--- config.mk ---
export PLATFORM = asap7
export DESIGN_NAME = sseg_scan_ctrl
export DESIGN_NICKNAME = d
export VERILOG_FILES = /design/src/rtl/sseg_scan_ctrl.sv
export SDC_FILE = /design/constraint.sdc
export NUM_CORES = 1
export LEC_CHECK = 0
export BUFFER_PORTS_ARGS = -buffer_cell BUFx4_ASAP7_75t_R
export CAP_MARGIN = 30
export CORE_UTILIZATION = 55
export CORNER = BC
export CTS_CLUSTER_SIZE = 16
export DETAILED_ROUTE_END_ITERATION = 16
export PLACE_DENSITY = 0.78
export SYNTH_ARGS = -nofsm -noshare
export SYNTH_HDL_FRONTEND = slang
export SYNTH_SLANG_ARGS = --single-unit
--- constraint.sdc ---
# times in ps, capacitances in fF
create_clock -name clk -period 602 [get_ports clk]
set_input_delay 120.4 -clock clk [delete_from_list [all_inputs] [get_ports clk]]
set_output_delay 120.4 -clock clk [all_outputs]
set_load 1 [all_outputs]
--- src/rtl/sseg_scan_ctrl.sv ---
//-----------------------------------------------------------------------------
// sseg_scan_ctrl
//
// Front end for an eight-digit seven-segment display driver. A prescaler
// steps the digit index 0..7 once every DIV clock cycles. A 32-bit value is
// hex-encoded into active-high segment patterns for all eight digits, with a
// per-digit decimal point and optional leading-zero blanking.
//
// New display data is first captured into staging registers. It is copied
// into the display registers only at a frame boundary (the 7->0 wrap), or on
// the next edge when scanning is disabled. A frame therefore never shows a
// mix of old and new digits.
//
// Ports:
//   clk         system clock
//   rst_n       asynchronous active-low reset
//   en          scan enable; while low the prescaler and idx hold
//   load        one-cycle strobe that captures value/dp/lz_blank into staging
//   value[31:0] display value, digit k = value[4k+3:4k]
//   dp[7:0]     decimal-point mask, dp[k] lights the DP of digit k
//   lz_blank    leading-zero blanking enable
//   idx[3:0]    current digit index 0..7 (idx[3] is always 0)
//   seg0..seg7  segment pattern for digit k: {A,B,C,D,E,F,G,DP}
//   frame_done  one-cycle pulse in the cycle after each 7->0 wrap
//   pending     staged data is waiting to be committed to the display
//-----------------------------------------------------------------------------
module sseg_scan_ctrl #(
    parameter int DIV = 12500          // clock cycles per digit slot, >= 2
) (
    input  logic        clk,
    input  logic        rst_n,
    input  logic        en,
    input  logic        load,
    input  logic [31:0] value,
    input  logic [7:0]  dp,
    input  logic        lz_blank,
    output logic [3:0]  idx,
    output logic [7:0]  seg0,
    output logic [7:0]  seg1,
    output logic [7:0]  seg2,
    output logic [7:0]  seg3,
    output logic [7:0]  seg4,
    output logic [7:0]  seg5,
    output logic [7:0]  seg6,
    output logic [7:0]  seg7,
    output logic        frame_done,
    output logic        pending
);

    localparam int             CW      = $clog2(DIV);
    localparam logic [CW-1:0]  CNT_MAX = CW'(DIV - 1);
    localparam logic [2:0]     IDX_LAST = 3'd7;

    //-------------------------------------------------------------------------
    // State
    //-------------------------------------------------------------------------
    logic [CW-1:0] cnt_q;
    logic [2:0]    idx_q;
    logic          frame_done_q;
    logic          pending_q;

    // Staging copy, written by load.
    logic [31:0]   stg_value_q;
    logic [7:0]    stg_dp_q;
    logic          stg_lz_q;

    // Display copy, drives the encoder.
    logic [31:0]   disp_value_q;
    logic [7:0]    disp_dp_q;
    logic          disp_lz_q;

    //-------------------------------------------------------------------------
    // Control terms
    //-------------------------------------------------------------------------
    logic tick;
    logic wrap;
    logic commit;

    assign tick = en && (cnt_q == CNT_MAX);
    assign wrap = tick && (idx_q == IDX_LAST);

    // With scanning stopped there is no frame to tear, so staged data is
    // committed on the very next edge instead of waiting for a wrap.
    assign commit = pending_q && (wrap || !en);

    //-------------------------------------------------------------------------
    // Prescaler and digit index
    //-------------------------------------------------------------------------
    // NOTE: sequential state uses non-blocking (<=) assignments so every
    // register samples the pre-edge values of its inputs; blocking here would
    // make results depend on statement order and create simulation races.
    always_ff @(posedge clk or negedge rst_n) begin
        if (!rst_n) begin
            cnt_q <= '0;
            idx_q <= '0;
        end else if (en) begin
            if (tick) begin
                cnt_q <= '0;
                idx_q <= idx_q + 3'd1;      // 7 -> 0 wraps naturally
            end else begin
                cnt_q <= cnt_q + 1'b1;
            end
        end
    end

    // Registered from the wrap condition, so the pulse occupies the cycle
    // after the edge that moves idx from 7 to 0. tick already includes en,
    // so nothing pulses while scanning is stopped.
    always_ff @(posedge clk or negedge rst_n) begin
        if (!rst_n) begin
            frame_done_q <= 1'b0;
        end else begin
            frame_done_q <= wrap;
        end
    end

    //-------------------------------------------------------------------------
    // Staging registers
    //-------------------------------------------------------------------------
    // NOTE: the staging and display registers are reset on purpose: the
    // display must come out of reset showing a defined pattern (all "0"
    // digits), and reset must discard any data still waiting for commit.
    always_ff @(posedge clk or negedge rst_n) begin
        if (!rst_n) begin
            stg_value_q <= '0;
            stg_dp_q    <= '0;
            stg_lz_q    <= 1'b0;
        end else if (load) begin
            stg_value_q <= value;
            stg_dp_q    <= dp;
            stg_lz_q    <= lz_blank;
        end
    end

    // A load in the same cycle as a commit wins: its data is still waiting
    // in staging afterwards, so pending must stay set.
    always_ff @(posedge clk or negedge rst_n) begin
        if (!rst_n) begin
            pending_q <= 1'b0;
        end else if (load) begin
            pending_q <= 1'b1;
        end else if (commit) begin
            pending_q <= 1'b0;
        end
    end

    //-------------------------------------------------------------------------
    // Display registers
    //-------------------------------------------------------------------------
    // On a load/commit collision this copies the staging contents as they
    // were before the edge, i.e. the previously staged value.
    always_ff @(posedge clk or negedge rst_n) begin
        if (!rst_n) begin
            disp_value_q <= '0;
            disp_dp_q    <= '0;
            disp_lz_q    <= 1'b0;
        end else if (commit) begin
            disp_value_q <= stg_value_q;
            disp_dp_q    <= stg_dp_q;
            disp_lz_q    <= stg_lz_q;
        end
    end

    //-------------------------------------------------------------------------
    // Hex font, returns segments {A,B,C,D,E,F,G}
    //-------------------------------------------------------------------------
    function automatic logic [6:0] hex_font(input logic [3:0] nib);
        logic [6:0] f;
        f = 7'b0000000;
        case (nib)
            4'h0: f = 7'b1111110;
            4'h1: f = 7'b0110000;
            4'h2: f = 7'b1101101;
            4'h3: f = 7'b1111001;
            4'h4: f = 7'b0110011;
            4'h5: f = 7'b1011011;
            4'h6: f = 7'b1011111;
            4'h7: f = 7'b1110000;
            4'h8: f = 7'b1111111;
            4'h9: f = 7'b1111011;
            4'hA: f = 7'b1110111;
            4'hB: f = 7'b0011111;
            4'hC: f = 7'b1001110;
            4'hD: f = 7'b0111101;
            4'hE: f = 7'b1001111;
            4'hF: f = 7'b1000111;
            default: f = 7'b0000000;
        endcase
        return f;
    endfunction

    //-------------------------------------------------------------------------
    // Encoder with leading-zero blanking
    //-------------------------------------------------------------------------
    // zero_from[k] is set when nibbles k..7 are all zero; it is built from
    // the top digit downwards so each digit only looks at its own nibble and
    // the digit above.
    logic [7:0] zero_from;
    logic [7:0] seg_arr [8];

    // NOTE: every signal written in this always_comb gets a value on every
    // path (defaults first), otherwise synthesis would infer latches.
    always_comb begin
        logic [3:0] nib;
        logic       blank;

        zero_from = '0;
        for (int k = 0; k < 8; k++) begin
            seg_arr[k] = 8'h00;
        end

        zero_from[7] = (disp_value_q[31:28] == 4'h0);
        for (int k = 6; k >= 0; k--) begin
            zero_from[k] = zero_from[k+1] && (disp_value_q[4*k +: 4] == 4'h0);
        end

        for (int k = 0; k < 8; k++) begin
            nib   = disp_value_q[4*k +: 4];
            // Digit 0 always shows, so an all-zero value still reads "0".
            blank = disp_lz_q && (k != 0) && zero_from[k];
            seg_arr[k] = {blank ? 7'b0000000 : hex_font(nib), disp_dp_q[k]};
        end
    end

    //-------------------------------------------------------------------------
    // Outputs
    //-------------------------------------------------------------------------
    assign idx        = {1'b0, idx_q};
    assign frame_done = frame_done_q;
    assign pending    = pending_q;

    assign seg0 = seg_arr[0];
    assign seg1 = seg_arr[1];
    assign seg2 = seg_arr[2];
    assign seg3 = seg_arr[3];
    assign seg4 = seg_arr[4];
    assign seg5 = seg_arr[5];
    assign seg6 = seg_arr[6];
    assign seg7 = seg_arr[7];

endmodule

* After elaboration in Yosys (flattened, before gate mapping)
Memories as Yosys holds them, arrays and structs flattened.
Index checks and enable logic that the tools add are counted.
** Storage, ports and cells
- Logic and storage cells :: 59
- Memory bits (read-only) :: 896
- Register bits :: 101
- Memories :: 8
- Output and inout port bits :: 70
- Input bits :: 45
** Memories
- (name not given) :: words 16, bits a word 7, read ports 1, clocked after memory_dff 0, wr ports 0, line 170 : case (nib)
- (name not given) :: words 16, bits a word 7, read ports 1, clocked after memory_dff 0, wr ports 0, line 170
- (name not given) :: words 16, bits a word 7, read ports 1, clocked after memory_dff 0, wr ports 0, line 170
- (name not given) :: words 16, bits a word 7, read ports 1, clocked after memory_dff 0, wr ports 0, line 170
- (name not given) :: words 16, bits a word 7, read ports 1, clocked after memory_dff 0, wr ports 0, line 170
- (name not given) :: words 16, bits a word 7, read ports 1, clocked after memory_dff 0, wr ports 0, line 170
- +2 memories
** Operators by class
- Equal/unequal tests :: 2
- Reduce and logical (&&, ||, !) cells :: 27
- Mux-type cells :: 10
- Add/subtract/negate cells :: 2
** Operators by type and width (number)
- $mux 7 :: 7
- $logic_not 4->1 :: 7
- $logic_and 1x1->1 :: 16
- $add 14x1->14 const B :: 1
- $eq 14x14->1 const B :: 1
- $mux 14 :: 1
- $add 3x1->3 const B :: 1
- $eq 3x3->1 const B :: 1
- $mux 1 :: 2
- $reduce_and 2->1 :: 1
- $reduce_bool 2->1 :: 1
- $logic_not 1->1 :: 1
- $logic_or 1x1->1 :: 1

* Logic depth before layout (Yosys ltp)
Gate-level depths: netlist of the first run.
- Depth in word-level cells :: 9
- Depth in mapped cells :: 6
- Mapped depth without buffers :: 4

* Worst setup path after synthesis of the first run
No wires, ideal clock.
- Path kind :: reg-to-output
- From :: register disp_value_q[29]
- To :: output seg2[3]
- Arrival time :: 186.2 ps
- Required time :: 481.6 ps
- Setup slack :: 295.4 ps
- Path buffers :: 2
- Cell stages (with the launch flop) :: 7
- Cells stage by stage :: DFFASRHQNx1 BUFx3 NAND2x1 OR3x2 OR5x1 BUFx2 OA211x2
** On the way
- Cells in the longest elaborated chain, start to end :: 8
** Ends and longest elaborated chain
- start, declared :: line 68 : logic [31:0] disp_value_q;
- start signal, assigned :: line 158 : disp_value_q <= stg_value_q;
- $logic_not 4->1 :: line 212 : zero_from[7] = (disp_value_q[31:28] == 4'h0);
- $logic_and 1x1->1 (5 in series) :: line 214 : zero_from[k] = zero_from[k+1] && (disp_value_q[4*k +: 4] == 4'h0);
- $logic_and 1x1->1 :: line 220 : blank = disp_lz_q && (k != 0) && zero_from[k];
- $mux 7 :: line 221 : seg_arr[k] = {blank ? 7'b0000000 : hex_font(nib), disp_dp_q[k]};
- end, declared :: line 40 : output logic [7:0] seg2,
Every way passes these cells.

* Worst setup path in the final report of the first run
- From :: register disp_value_q[30]
- To :: output seg2[2]
Same word-level chain as after synthesis.

==> run_results.csv, run 1 <==
group,metric,value,unit
hold_path,hp-start,"cnt_q[10]$_DFFE_PN0P_",
hold_path,hold_depth,1,
critical_path,r2r_end,"disp_value_q[5]$_DFFE_PN0P_",
pwr,peakVddDrop,2.01,mV
hold_path,holdPathEnd,"cnt_q[10]$_DFFE_PN0P_",
critical_path,cp_data_arrival_time,302,ps
clock_tree,clkSinkCount,101,
final_layout,diodes,0,
hold_path,holdCritPathClass,"register to register",
timing,hold_viol,0,
critical_path,crit_path_start_kind,"register",
timing,fin_skew,3.91,ps
floorplanning,die_area,254,µm²
clock_tree,postCtsHoldBufs,0,
final_layout,post-route-util,0.640,
yosys,syn-instance-count,870,
detailed_routing,ant_nets,0,
yosys,synth_fa_ha_area_frac,0.00491,
critical_path,rrSetupSlack,275,ps
final_layout,fill_cells,1111,
critical_path,ff2ff_path_depth,4,
detailed_routing,vias,8425,
timing,slew_headroom,0.202,
place,placed_cell_area,120,µm²
timing,worst_pin_slew,255,ps
critical_path,cp-startpoint,"disp_value_q[30]$_DFFE_PN0P_",
yosys,synth_compound_area_frac,0.212,
final_layout,drive_gt1_frac,0.272,
critical_path,crit_required,482,ps
floorplanning,num_rows,51,
yosys,synth_comb_area_leader,"simple AND/OR/NAND/NOR gates",
clock_tree,clk_latency,50,ps
detailed_routing,finalWirelength,2130,µm
pwr,p_per_area,7140,nW/µm²
critical_path,path_max_fanout,12,
clock_tree,cts_setup_buffers,0,
final_layout,nets,1062,
clock_tree,cts_resized,0,
timing,holdWs,48.6,ps
timing,clock.fmax,2.37,GHz
final_layout,final_cell_area,122,µm²
timing,drv_slew,0,
clock_tree,ctsHtreeMaxLevel,3,
yosys,avgSynthCellArea,0.123,µm²
floorplanning,core,191,µm²
run,cap_violations,0,
outcome,run_status,"completed",
pwr,power.leakage,66.0,nW
grt,gr-total-overflow,0,
yosys,synthXorXnorAreaFrac,0.0210,
grt,grt_pass1_wl,3410,µm
yosys,synth-simple-area-share,0.302,
grt,grt_use_total,0.101,
floorplanning,die_h,15.9,µm
yosys,yosysWarningCount,1,
timing,setup-tns-final,0,ps
floorplanning,pin_count,115,
critical_path,rr_startpoint,"pending$_DFFE_PN0P_",
detailed_routing,route.detailed.drc,0,
critical_path,critical_path_class,"register to output port",
clock_tree,numCtsBuffers,9,
critical_path,end_kind,"output port",
clock_tree,cts_buffer_depth,2,
grt,grt_pass1_vias,7440,
clock_tree,clockRootBuffer,"BUFx4",
grt,grt_max_degree,102,
place,numPortBuffers,113,
yosys,ys_seq_area_frac,0.358,
yosys,ys_types,36,
clock_tree,clk_pin_slew_worst_paths,20,ps
yosys,netlist_area,107,µm²
pwr,p_total,874,µW
place,place_congestion,0.534,
detailed_routing,via_per_inst,7.50,
timing,min_period_over_period,0.701,
final_layout,syn2layout_area_growth,14.5,%
floorplanning,fp.dieW,15.9,µm
timing,fin_crit,422,ps
timing,finalSetupViolCount,0,
clock_tree,cts_tree,"built",
detailed_routing,drt-initial-drc-count,266,
yosys,yosys_register_bits,101,
detailed_routing,avgRoutedWirePerCell,1.89,µm
detailed_routing,firstDrtPassIters,4,
floorplanning,initial_core_util,0.559,
timing,rsz0062_at_grt,"false",
place,dpl.hpwl,1430,µm
[synth_stat cells, drive strengths merged]
cell	instances	area, µm²
NAND2	59	5.16
INV	112	4.90
OA22	1	0.146
AND3	21	1.84
AOI221	2	0.408
NOR3	2	0.321
DFFASRHQN	101	38.3
OA21	25	2.55
AO221	4	0.583
MAJ	4	0.525
OA222	1	0.175
XNOR2	13	2.08
XOR2	1	0.160
OR2	13	1.14
OA211	60	7.00
OAI21	12	1.40
AND2	26	2.27
NAND3	1	0.160
AND4	11	1.12
OA31	1	0.219
AOI21	9	1.05
AO32	8	0.933
AO21	82	7.17
TIEHI	1	0.0437
OR3	71	6.23
AO22	1	0.131
OR4	44	4.49
TIELO	1	0.0437
AND5	4	0.467
NOR2	60	5.25
OR5	33	3.86
BUF	80	5.92
AOI22	6	0.875
[layout by cell type, fill, tap and decap left out, drive strengths merged, types with 9 or more instances in the layout]
cell	count
NAND2	59
AND4	11
OR4	44
BUF	129
AO21	82
AOI21	9
DFFASRHQN	101
NOR2	60
XNOR2	13
OR5	33
AND2	26
TIEHI	101
OA21	25
AND3	21
OR2	13
OAI21	12
OA211	60
OR3	71
INV	114
[worst max path at each step]
stage / slack, ps / cells after the start / to
floorplan: 295 / 6 / seg2[3]
global placement: 226 / 5 / idx_q[0]$_DFFE_PN0P_
detailed placement: 225 / 5 / idx_q[0]$_DFFE_PN0P_
CTS: 179 / 5 / seg2[2]
global route: 170 / 5 / seg2[2]
finish: 180 / 5 / seg2[2]
[state kept, by name (all words and copies together), names as in the netlist]
register      flops
stg_dp_q          8
pending           1
frame_done        1
disp_dp_q         8
cnt_q            14
disp_value_q     32
stg_value_q      32
idx_q             3
disp_lz_q         1
stg_lz_q          1
[cells by family after synthesis]
| family | count (synthesis) |
|---|---|
| AND/OR/NAND/NOR | 345 |
| AO/OA/AOI/OAI | 212 |
| buffers and inverters | 192 |
| flip-flops | 101 |
| XOR/XNOR | 14 |
| adder cells (fa/ha/maj) | 4 |
| other | 2 |
[area by class of cell]
| type | count | area, µm² | area share |
|---|---|---|---|
| clock inverters | 2 | 0.146 | 0.00119 |
| repair buffers | 116 | 12.1 | 0.0988 |
| inverters | 112 | 4.90 | 0.0400 |
| flip-flops and latches | 101 | 38.3 | 0.313 |
| clock buffers | 13 | 1.79 | 0.0147 |
| tie cells | 102 | 4.46 | 0.0365 |
| multi-input cells | 575 | 57.7 | 0.472 |
| well taps | 102 | 2.97 | 0.0243 |
[worst max-delay path: stages (launching register included)]
cell and delay, ps:
DFFASRHQNx1 72, NAND2x1 26, OR3x2 37, OR5x1 52, OA211x2 43, BUFx4 19
[routing by layer]
layer,global-route usage,vias up,routed length [µm]
M3,0.206,568,1070
M2,0.234,4543,761
M5,0.0292,2,70
M4,0.0230,70,228
M7,0,-,0
M1,-,3242,-
M6,0,0,0
[report_power, final]
| group | switching (mW) | internal, mW | total [mW] |
|---|---|---|---|
| Combinational | 0.146 | 0.225 | 0.372 |
| Sequential | 0.0816 | 0.260 | 0.342 |
| Clock | 0.0819 | 0.0785 | 0.160 |
[metrics by stage]
| step | cells | setup slack, ps |
|---|---|---|
| 2_1_floorplan | 970 | 295 |
| 3_3_place_gp | 1106 | 226 |
| 3_5_place_dp | 1108 | 225 |
| 4_1_cts | 1123 | 179 |
| 5_1_grt | 1123 | 170 |
| 6_report | 1123 | 180 |
Power figures use the tool's default switching activity.
==> run 2: changes to the inputs <==
--- a/config.mk
+++ b/config.mk
@@ -5,13 +5,14 @@
 export SDC_FILE = /design/constraint.sdc
 export NUM_CORES = 1
 export LEC_CHECK = 0
+export ABC_AREA = 1
 export BUFFER_PORTS_ARGS = -buffer_cell BUFx4_ASAP7_75t_R
 export CAP_MARGIN = 30
-export CORE_UTILIZATION = 55
+export CORE_UTILIZATION = 53
 export CORNER = BC
 export CTS_CLUSTER_SIZE = 16
 export DETAILED_ROUTE_END_ITERATION = 16
-export PLACE_DENSITY = 0.78
+export PLACE_DENSITY = 0.79
 export SYNTH_ARGS = -nofsm -noshare
 export SYNTH_HDL_FRONTEND = slang
 export SYNTH_SLANG_ARGS = --single-unit
==> constraint.sdc (replaced) <==
# times in ps, capacitances in fF
create_clock -name clk -period 380 [get_ports clk]
set_input_delay 76 -clock clk [delete_from_list [all_inputs] [get_ports clk]]
set_output_delay 76 -clock clk [all_outputs]
set_load 1 [all_outputs]
==> run 2 against run 1 <==
Against the previous run: wire length shrank 11%; power rose by 59%; via count fell by 17%; area after synthesis is 1.0% higher; sequential power grew 44%; largest cell class unchanged; critical endpoint is now seg1[3].
==> run_results.csv, run 2 <==
group,metric,value,unit
outcome,run_status,"completed",
yosys,yosys_register_bits,101,
hold_path,holdPathEnd,"stg_dp_q[0]$_DFFE_PN0P_",
clock_tree,cts_buffer_depth,2,
detailed_routing,ant_nets,0,
run,cap_violations,0,
clock_tree,cts_resized,0,
clock_tree,numCtsBuffers,9,
critical_path,worst_path_most_repeated_cell,"NOR2x2",
pwr,p_per_area,11200,nW/µm²
yosys,ys_types,38,
pwr,peakVddDrop,3.16,mV
critical_path,path_cells,"NAND2x2, NOR2x2, NAND2x2, NOR2x2, NAND3x2, NOR2x2, AOI21x1, BUFx4",
clock_tree,postCtsHoldBufs,0,
yosys,synth_top_area_share,0.354,
critical_path,cp_data_arrival_time,278,ps
critical_path,path_max_fanout,10,
timing,fin_ws,26.4,ps
final_layout,diodes,0,
clock_tree,clockRootBuffer,"BUFx4",
place,numPortBuffers,113,
floorplanning,die_area,265,µm²
timing,hold_viol,0,
clock_tree,ctsHtreeMaxLevel,3,
grt,grt_max_degree,102,
grt,grt_use_total,0.0898,
clock_tree,clk_pin_slew_worst_paths,22,ps
detailed_routing,wl_m3,955,µm
floorplanning,num_rows,52,
timing,slew_headroom,0.206,
yosys,yosysMostFrequentCell,"INVx1",
critical_path,rrSetupSlack,122,ps
clock_tree,clk_latency,50,ps
timing,fin_skew,3.47,ps
final_layout,final_common_cell,"BUFx4",
final_layout,nets,1047,
clock_tree,cts_setup_buffers,0,
floorplanning,initial_core_util,0.542,
detailed_routing,drt-m2-wl,690,µm
floorplanning,core,199,µm²
final_layout,layout_common_cells,"BUFx4 (122), INVx1 (120), DFFASRHQNx1 (101), TIEHIx1 (101), NOR2x1 (95)",
final_layout,drive_gt1_frac,0.264,
detailed_routing,firstDrtPassIters,3,
final_layout,reg_top3,"disp_value_q x32, stg_value_q x32, cnt_q x14",
critical_path,cpMaxStageDelayCell,"DFFASRHQNx1",
critical_path,slowest_delay,65,ps
timing,rsz0062_at_grt,"false",
hold_path,hp-start,"dp[0]",
final_layout,syn2layout_area_growth,15.0,%
grt,grt_pass1_vias,6731,
yosys,netlist_area,108,µm²
detailed_routing,avgRoutedWirePerCell,1.70,µm
critical_path,ff2ff_path_depth,9,
timing,finalSetupViolCount,0,
floorplanning,die_h,16.3,µm
hold_path,hold_depth,2,
floorplanning,fp.dieW,16.3,µm
grt,grt_pass1_wl,3130,µm
grt,gr-total-overflow,0,
critical_path,path_buf_inv,1,
place,place_congestion,0.531,
yosys,ys_seq_area_frac,0.354,
hold_path,holdCritPathClass,"input pin to register",
detailed_routing,wl_m4,162,µm
critical_path,cp_top_family,"simple AND/OR/NAND/NOR gates",
yosys,synthTopCellsByArea,"DFFASRHQNx1 (35%), NOR2x1 (7.7%), NAND3x1 (7.1%), AO21x1 (6.8%), NAND2x1 (5.7%)",
place,dpl.hpwl,1420,µm
yosys,ys_async_sr_fraction,1.00,
critical_path,critical_path_class,"register to output port",
timing,clock.fmax,2.83,GHz
timing,drv_slew,0,
critical_path,crit_required,304,ps
critical_path,crit_path_start_kind,"register",
yosys,synth_common_cells,"INVx1 (121), DFFASRHQNx1 (101), NOR2x1 (95)",
critical_path,rr_startpoint,"cnt_q[2]$_DFFE_PN0P_",
detailed_routing,vias,7008,
yosys,yosysWarningCount,1,
detailed_routing,drt-initial-drc-count,82,
detailed_routing,finalWirelength,1890,µm
timing,min_period_over_period,0.930,
critical_path,end_kind,"output port",
timing,setup-tns-final,0,ps
timing,fin_crit,354,ps
place,dpl_worst_slack,82.0,ps
timing,worst_pin_slew,254,ps
clock_tree,cts_tree,"built",
detailed_routing,route.detailed.drc,0,
yosys,synth_area_leader_cell,"DFFASRHQNx1",
yosys,ys.flop_type,"DFFASRHQNx1",
pwr,power.leakage,65.8,nW
floorplanning,pin_count,115,
critical_path,r2r_end,"disp_value_q[1]$_DFFE_PN0P_",
yosys,syn-instance-count,818,
yosys,avgSynthCellArea,0.132,µm²
clock_tree,clkSinkCount,101,
detailed_routing,via_per_inst,6.31,
-- run 2: cell types whose count changed after synthesis, moves of 13 or more --
cell	delta
BUFx2	-47
OA211x2	-55
OR3x1	-69
OR4x1	-43
AOI21x1	+15
NOR2x1	+35
OR2x2	-13
NAND3x1	+47
NAND2x2	+35
OAI21x1	+39
OR5x1	-32
-- run 2: area by class of cell --
class                      instances  area, µm²
fill                            1081       75.1
multi-input combinational        544       59.3
sequential                       101       38.3
timing repair buffer             118       12.1
inverter                         126       5.60
tie                              102       4.46
tap                              104       3.03
clock buffer                      11       1.17
clock inverter                     4      0.292
-- run 2: worst max path at each step --
stage                                      start  endpoint  slack, ps  depth (start not counted)
floorplan           disp_value_q[25]$_DFFE_PN0P_   seg1[2]        120                          7
global placement    disp_value_q[28]$_DFFE_PN0P_   seg1[2]         85                          8
detailed placement  disp_value_q[28]$_DFFE_PN0P_   seg1[3]         82                          8
CTS                 disp_value_q[28]$_DFFE_PN0P_   seg1[3]         25                          8
global route        disp_value_q[28]$_DFFE_PN0P_   seg1[3]         13                          8
finish              disp_value_q[28]$_DFFE_PN0P_   seg1[3]         26                          8
-- run 2: routing by layer --
layer  vias to the layer above  GRT usage
M6                           0          0
M2                        3720      0.200
M3                         340      0.185
M1                        2867          -
M5                           2     0.0311
M7                           -          0
M4                          79     0.0216
-- run 2: per-stage QoR --
stage               instances  instance area, µm²  hold WS [ps]  total power, mW   util
floorplan                 918                 112          46.1             1.03      -
global placement         1095                 123          45.1             1.19  0.616
detailed placement       1095                 123          45.4             1.19  0.616
CTS                      1110                 124          38.9             1.40  0.623
global route             1110                 124          37.4             1.44  0.623
finish                   1110                 124          41.0             1.39  0.623
-- run 2: worst register-to-register path: cells and delay by family (launching register included) --
| kind | cells | stage delay, ps |
|---|---|---|
| buf+inv | 2 | 65 |
| compound gates | 1 | 45 |
| simple gates | 6 | 78 |
| flops | 1 | 57 |
-- run 2: kinds of logic (layout without fill, tap and decap cells) --
kind of cell,after synthesis,after routing,share of synthesized area
other,2,102,0.000810
and+or+nand+nor,318,318,0.319
DFF,101,101,0.354
xor gates and xnor gates,16,16,0.0238
AOI/OAI and AO/OA,210,210,0.206
buffers and inverters,171,259,0.0956
-- run 2: power by group --
part | internal, mW | leakage, nW | switching, mW | total [mW]
clock network | 0.0777 | 1.08 | 0.134 | 0.212
logic | 0.351 | 53.1 | 0.336 | 0.686
registers | 0.400 | 11.7 | 0.0902 | 0.491
total | 0.829 | 65.8 | 0.560 | 1.39
==> run 3: changes to the inputs <==
--- a/config.mk
+++ b/config.mk
@@ -12,6 +12,7 @@
 export CORNER = BC
 export CTS_CLUSTER_SIZE = 16
 export DETAILED_ROUTE_END_ITERATION = 16
+export MAX_ROUTING_LAYER = M5
 export PLACE_DENSITY = 0.79
 export SYNTH_ARGS = -nofsm -noshare
 export SYNTH_HDL_FRONTEND = slang
==> run 3 against run 2 <==
Against the previous run: count of clock-buffer cells in the layout shrank 1; sequential power is essentially flat; clock power grew 8%; register-to-register slack lost 8 ps; maximum frequency shrank 0.13%; worst hold slack lost 0.35 ps; final cell count is essentially flat; critical path depth is the same; largest power group unchanged.
==> run_results.csv, run 3 (synthesized netlist as in run 2, its figures left out) <==
group,metric,value,unit
timing,fin_crit,354,ps
pwr,p_per_area,11300,nW/µm²
place,numPortBuffers,113,
timing,slew_headroom,0.233,
critical_path,critical_path_class,"register to output port",
clock_tree,clk_pin_slew_worst_paths,23,ps
pwr,p_switching,568,µW
critical_path,cp_data_arrival_time,278,ps
final_layout,post-route-util,0.624,
floorplanning,pin_count,115,
floorplanning,die_area,265,µm²
critical_path,end_kind,"output port",
grt,grt_max_degree,102,
floorplanning,core,199,µm²
detailed_routing,drt-initial-drc-count,181,
final_layout,layout_common_cells,"BUFx4 (122), INVx1 (120), DFFASRHQNx1 (101), TIEHIx1 (101), NOR2x1 (95)",
floorplanning,die_h,16.3,µm
final_layout,fin_cells,1111,
timing,min_period_over_period,0.932,
grt,grt_use_total,0.113,
timing,setup-tns-final,0,ps
detailed_routing,ant_nets,0,
detailed_routing,firstDrtPassIters,3,
timing,hold_viol,0,
floorplanning,initial_core_util,0.542,
clock_tree,cts_resized,0,
critical_path,crit_required,304,ps
pwr,switching_share,0.404,
timing,finalSetupViolCount,0,
place,dpl_worst_slack,82.8,ps
final_layout,syn2layout_area_growth,15.2,%
timing,rsz0062_at_grt,"false",
timing,fin_skew,4.24,ps
pwr,peakVddDrop,2.90,mV
final_layout,drive_gt1_frac,0.265,
pwr,p_total,1.41,mW
detailed_routing,route.detailed.drc,0,
place,dp.cells,1095,
clock_tree,cts_setup_buffers,0,
outcome,run_status,"completed",
clock_tree,clk_latency,50,ps
critical_path,path_max_fanout,10,
run,cap_violations,0,
clock_tree,clkSinkCount,101,
detailed_routing,avgRoutedWirePerCell,1.66,µm
pwr,power_frac_comb,0.488,
detailed_routing,vias,7001,
floorplanning,num_rows,52,
hold_path,holdCritPathClass,"input pin to register",
clock_tree,cts_buffer_depth,2,
place,place_congestion,0.591,
final_layout,final_common_cell,"BUFx4",
pwr,p_seq_frac,0.349,
grt,grt_pass1_wl,3040,µm
timing,fin_ws,26.0,ps
final_layout,reg_top3,"disp_value_q x32, stg_value_q x32, cnt_q x14",
detailed_routing,via_per_inst,6.30,
pwr,power.leakage,66.1,nW
final_layout,final_cell_area,124,µm²
critical_path,crit_path_start_kind,"register",
clock_tree,ctsHtreeMaxLevel,3,
pwr,clkPwrFrac,0.163,
clock_tree,numCtsBuffers,9,
place,placed_cell_area,123,µm²
grt,gr-total-overflow,0,
timing,holdWs,40.7,ps
timing,worst_pin_slew,245,ps
timing,clock.fmax,2.82,GHz
clock_tree,cts_tree,"built",
final_layout,diodes,0,
floorplanning,fp.dieW,16.3,µm
timing,drv_slew,0,
pwr,p_int,837,µW
grt,grt_pass1_vias,6557,
clock_tree,clockRootBuffer,"BUFx4",
place,dpl.hpwl,1400,µm
final_layout,nets,1047,
clock_tree,postCtsHoldBufs,0,
detailed_routing,finalWirelength,1840,µm
run 3: final timing paths:
kind | start | to | slack, ps | depth (start not counted)
hold reg to reg | disp_dp_q[3]$_DFFE_PN0P_ | disp_dp_q[3]$_DFFE_PN0P_ | 46 | 3
min in group asynchronous | rst_n | stg_dp_q[3]$_DFFE_PN0P_ | 45 | 1
setup reg to reg | cnt_q[2]$_DFFE_PN0P_ | disp_value_q[20]$_DFFE_PN0P_ | 114 | 9
setup / recovery | disp_value_q[28]$_DFFE_PN0P_ | seg1[2] | 26 | 8
max in group asynchronous | rst_n | disp_value_q[14]$_DFFE_PN0P_ | 264 | 1
hold / removal | dp[0] | stg_dp_q[0]$_DFFE_PN0P_ | 41 | 2
run 3: final cells by class:
cell class / count / area [µm²]
multi-input cells: 544 / 59.3
repair buffers: 118 / 12.1
clock inverters: 6 / 0.539
flip-flops and latches: 101 / 38.3
well taps: 104 / 3.03
fillers: 1097 / 74.9
clock buffers: 10 / 1.15
inverters: 126 / 5.60
tie cells: 102 / 4.46
run 3: power by group through the flow:
stage	clock network, mW	registers, mW	logic [mW]
global placement	0	0.500	0.686
floorplan	0	0.467	0.560
finish	0.229	0.490	0.686
CTS	0.235	0.491	0.690
detailed placement	0	0.501	0.689
global route	0.246	0.497	0.718
run 3: per-layer routing:
metal / global-route usage / wire [µm]
M5: 0.0290 / 71
M4: 0.0211 / 128
M2: 0.192 / 701
M7: - / 0
M6: - / 0
M3: 0.179 / 940
run 3: worst max-delay path: stages (launching register included):
cell	delay, ps
DFFASRHQNx1	65
NAND2x2	25
NOR2x2	16
NAND2x2	13
NOR2x2	16
NAND3x2	22
NOR2x2	31
OAI21x1	14
BUFx4	20
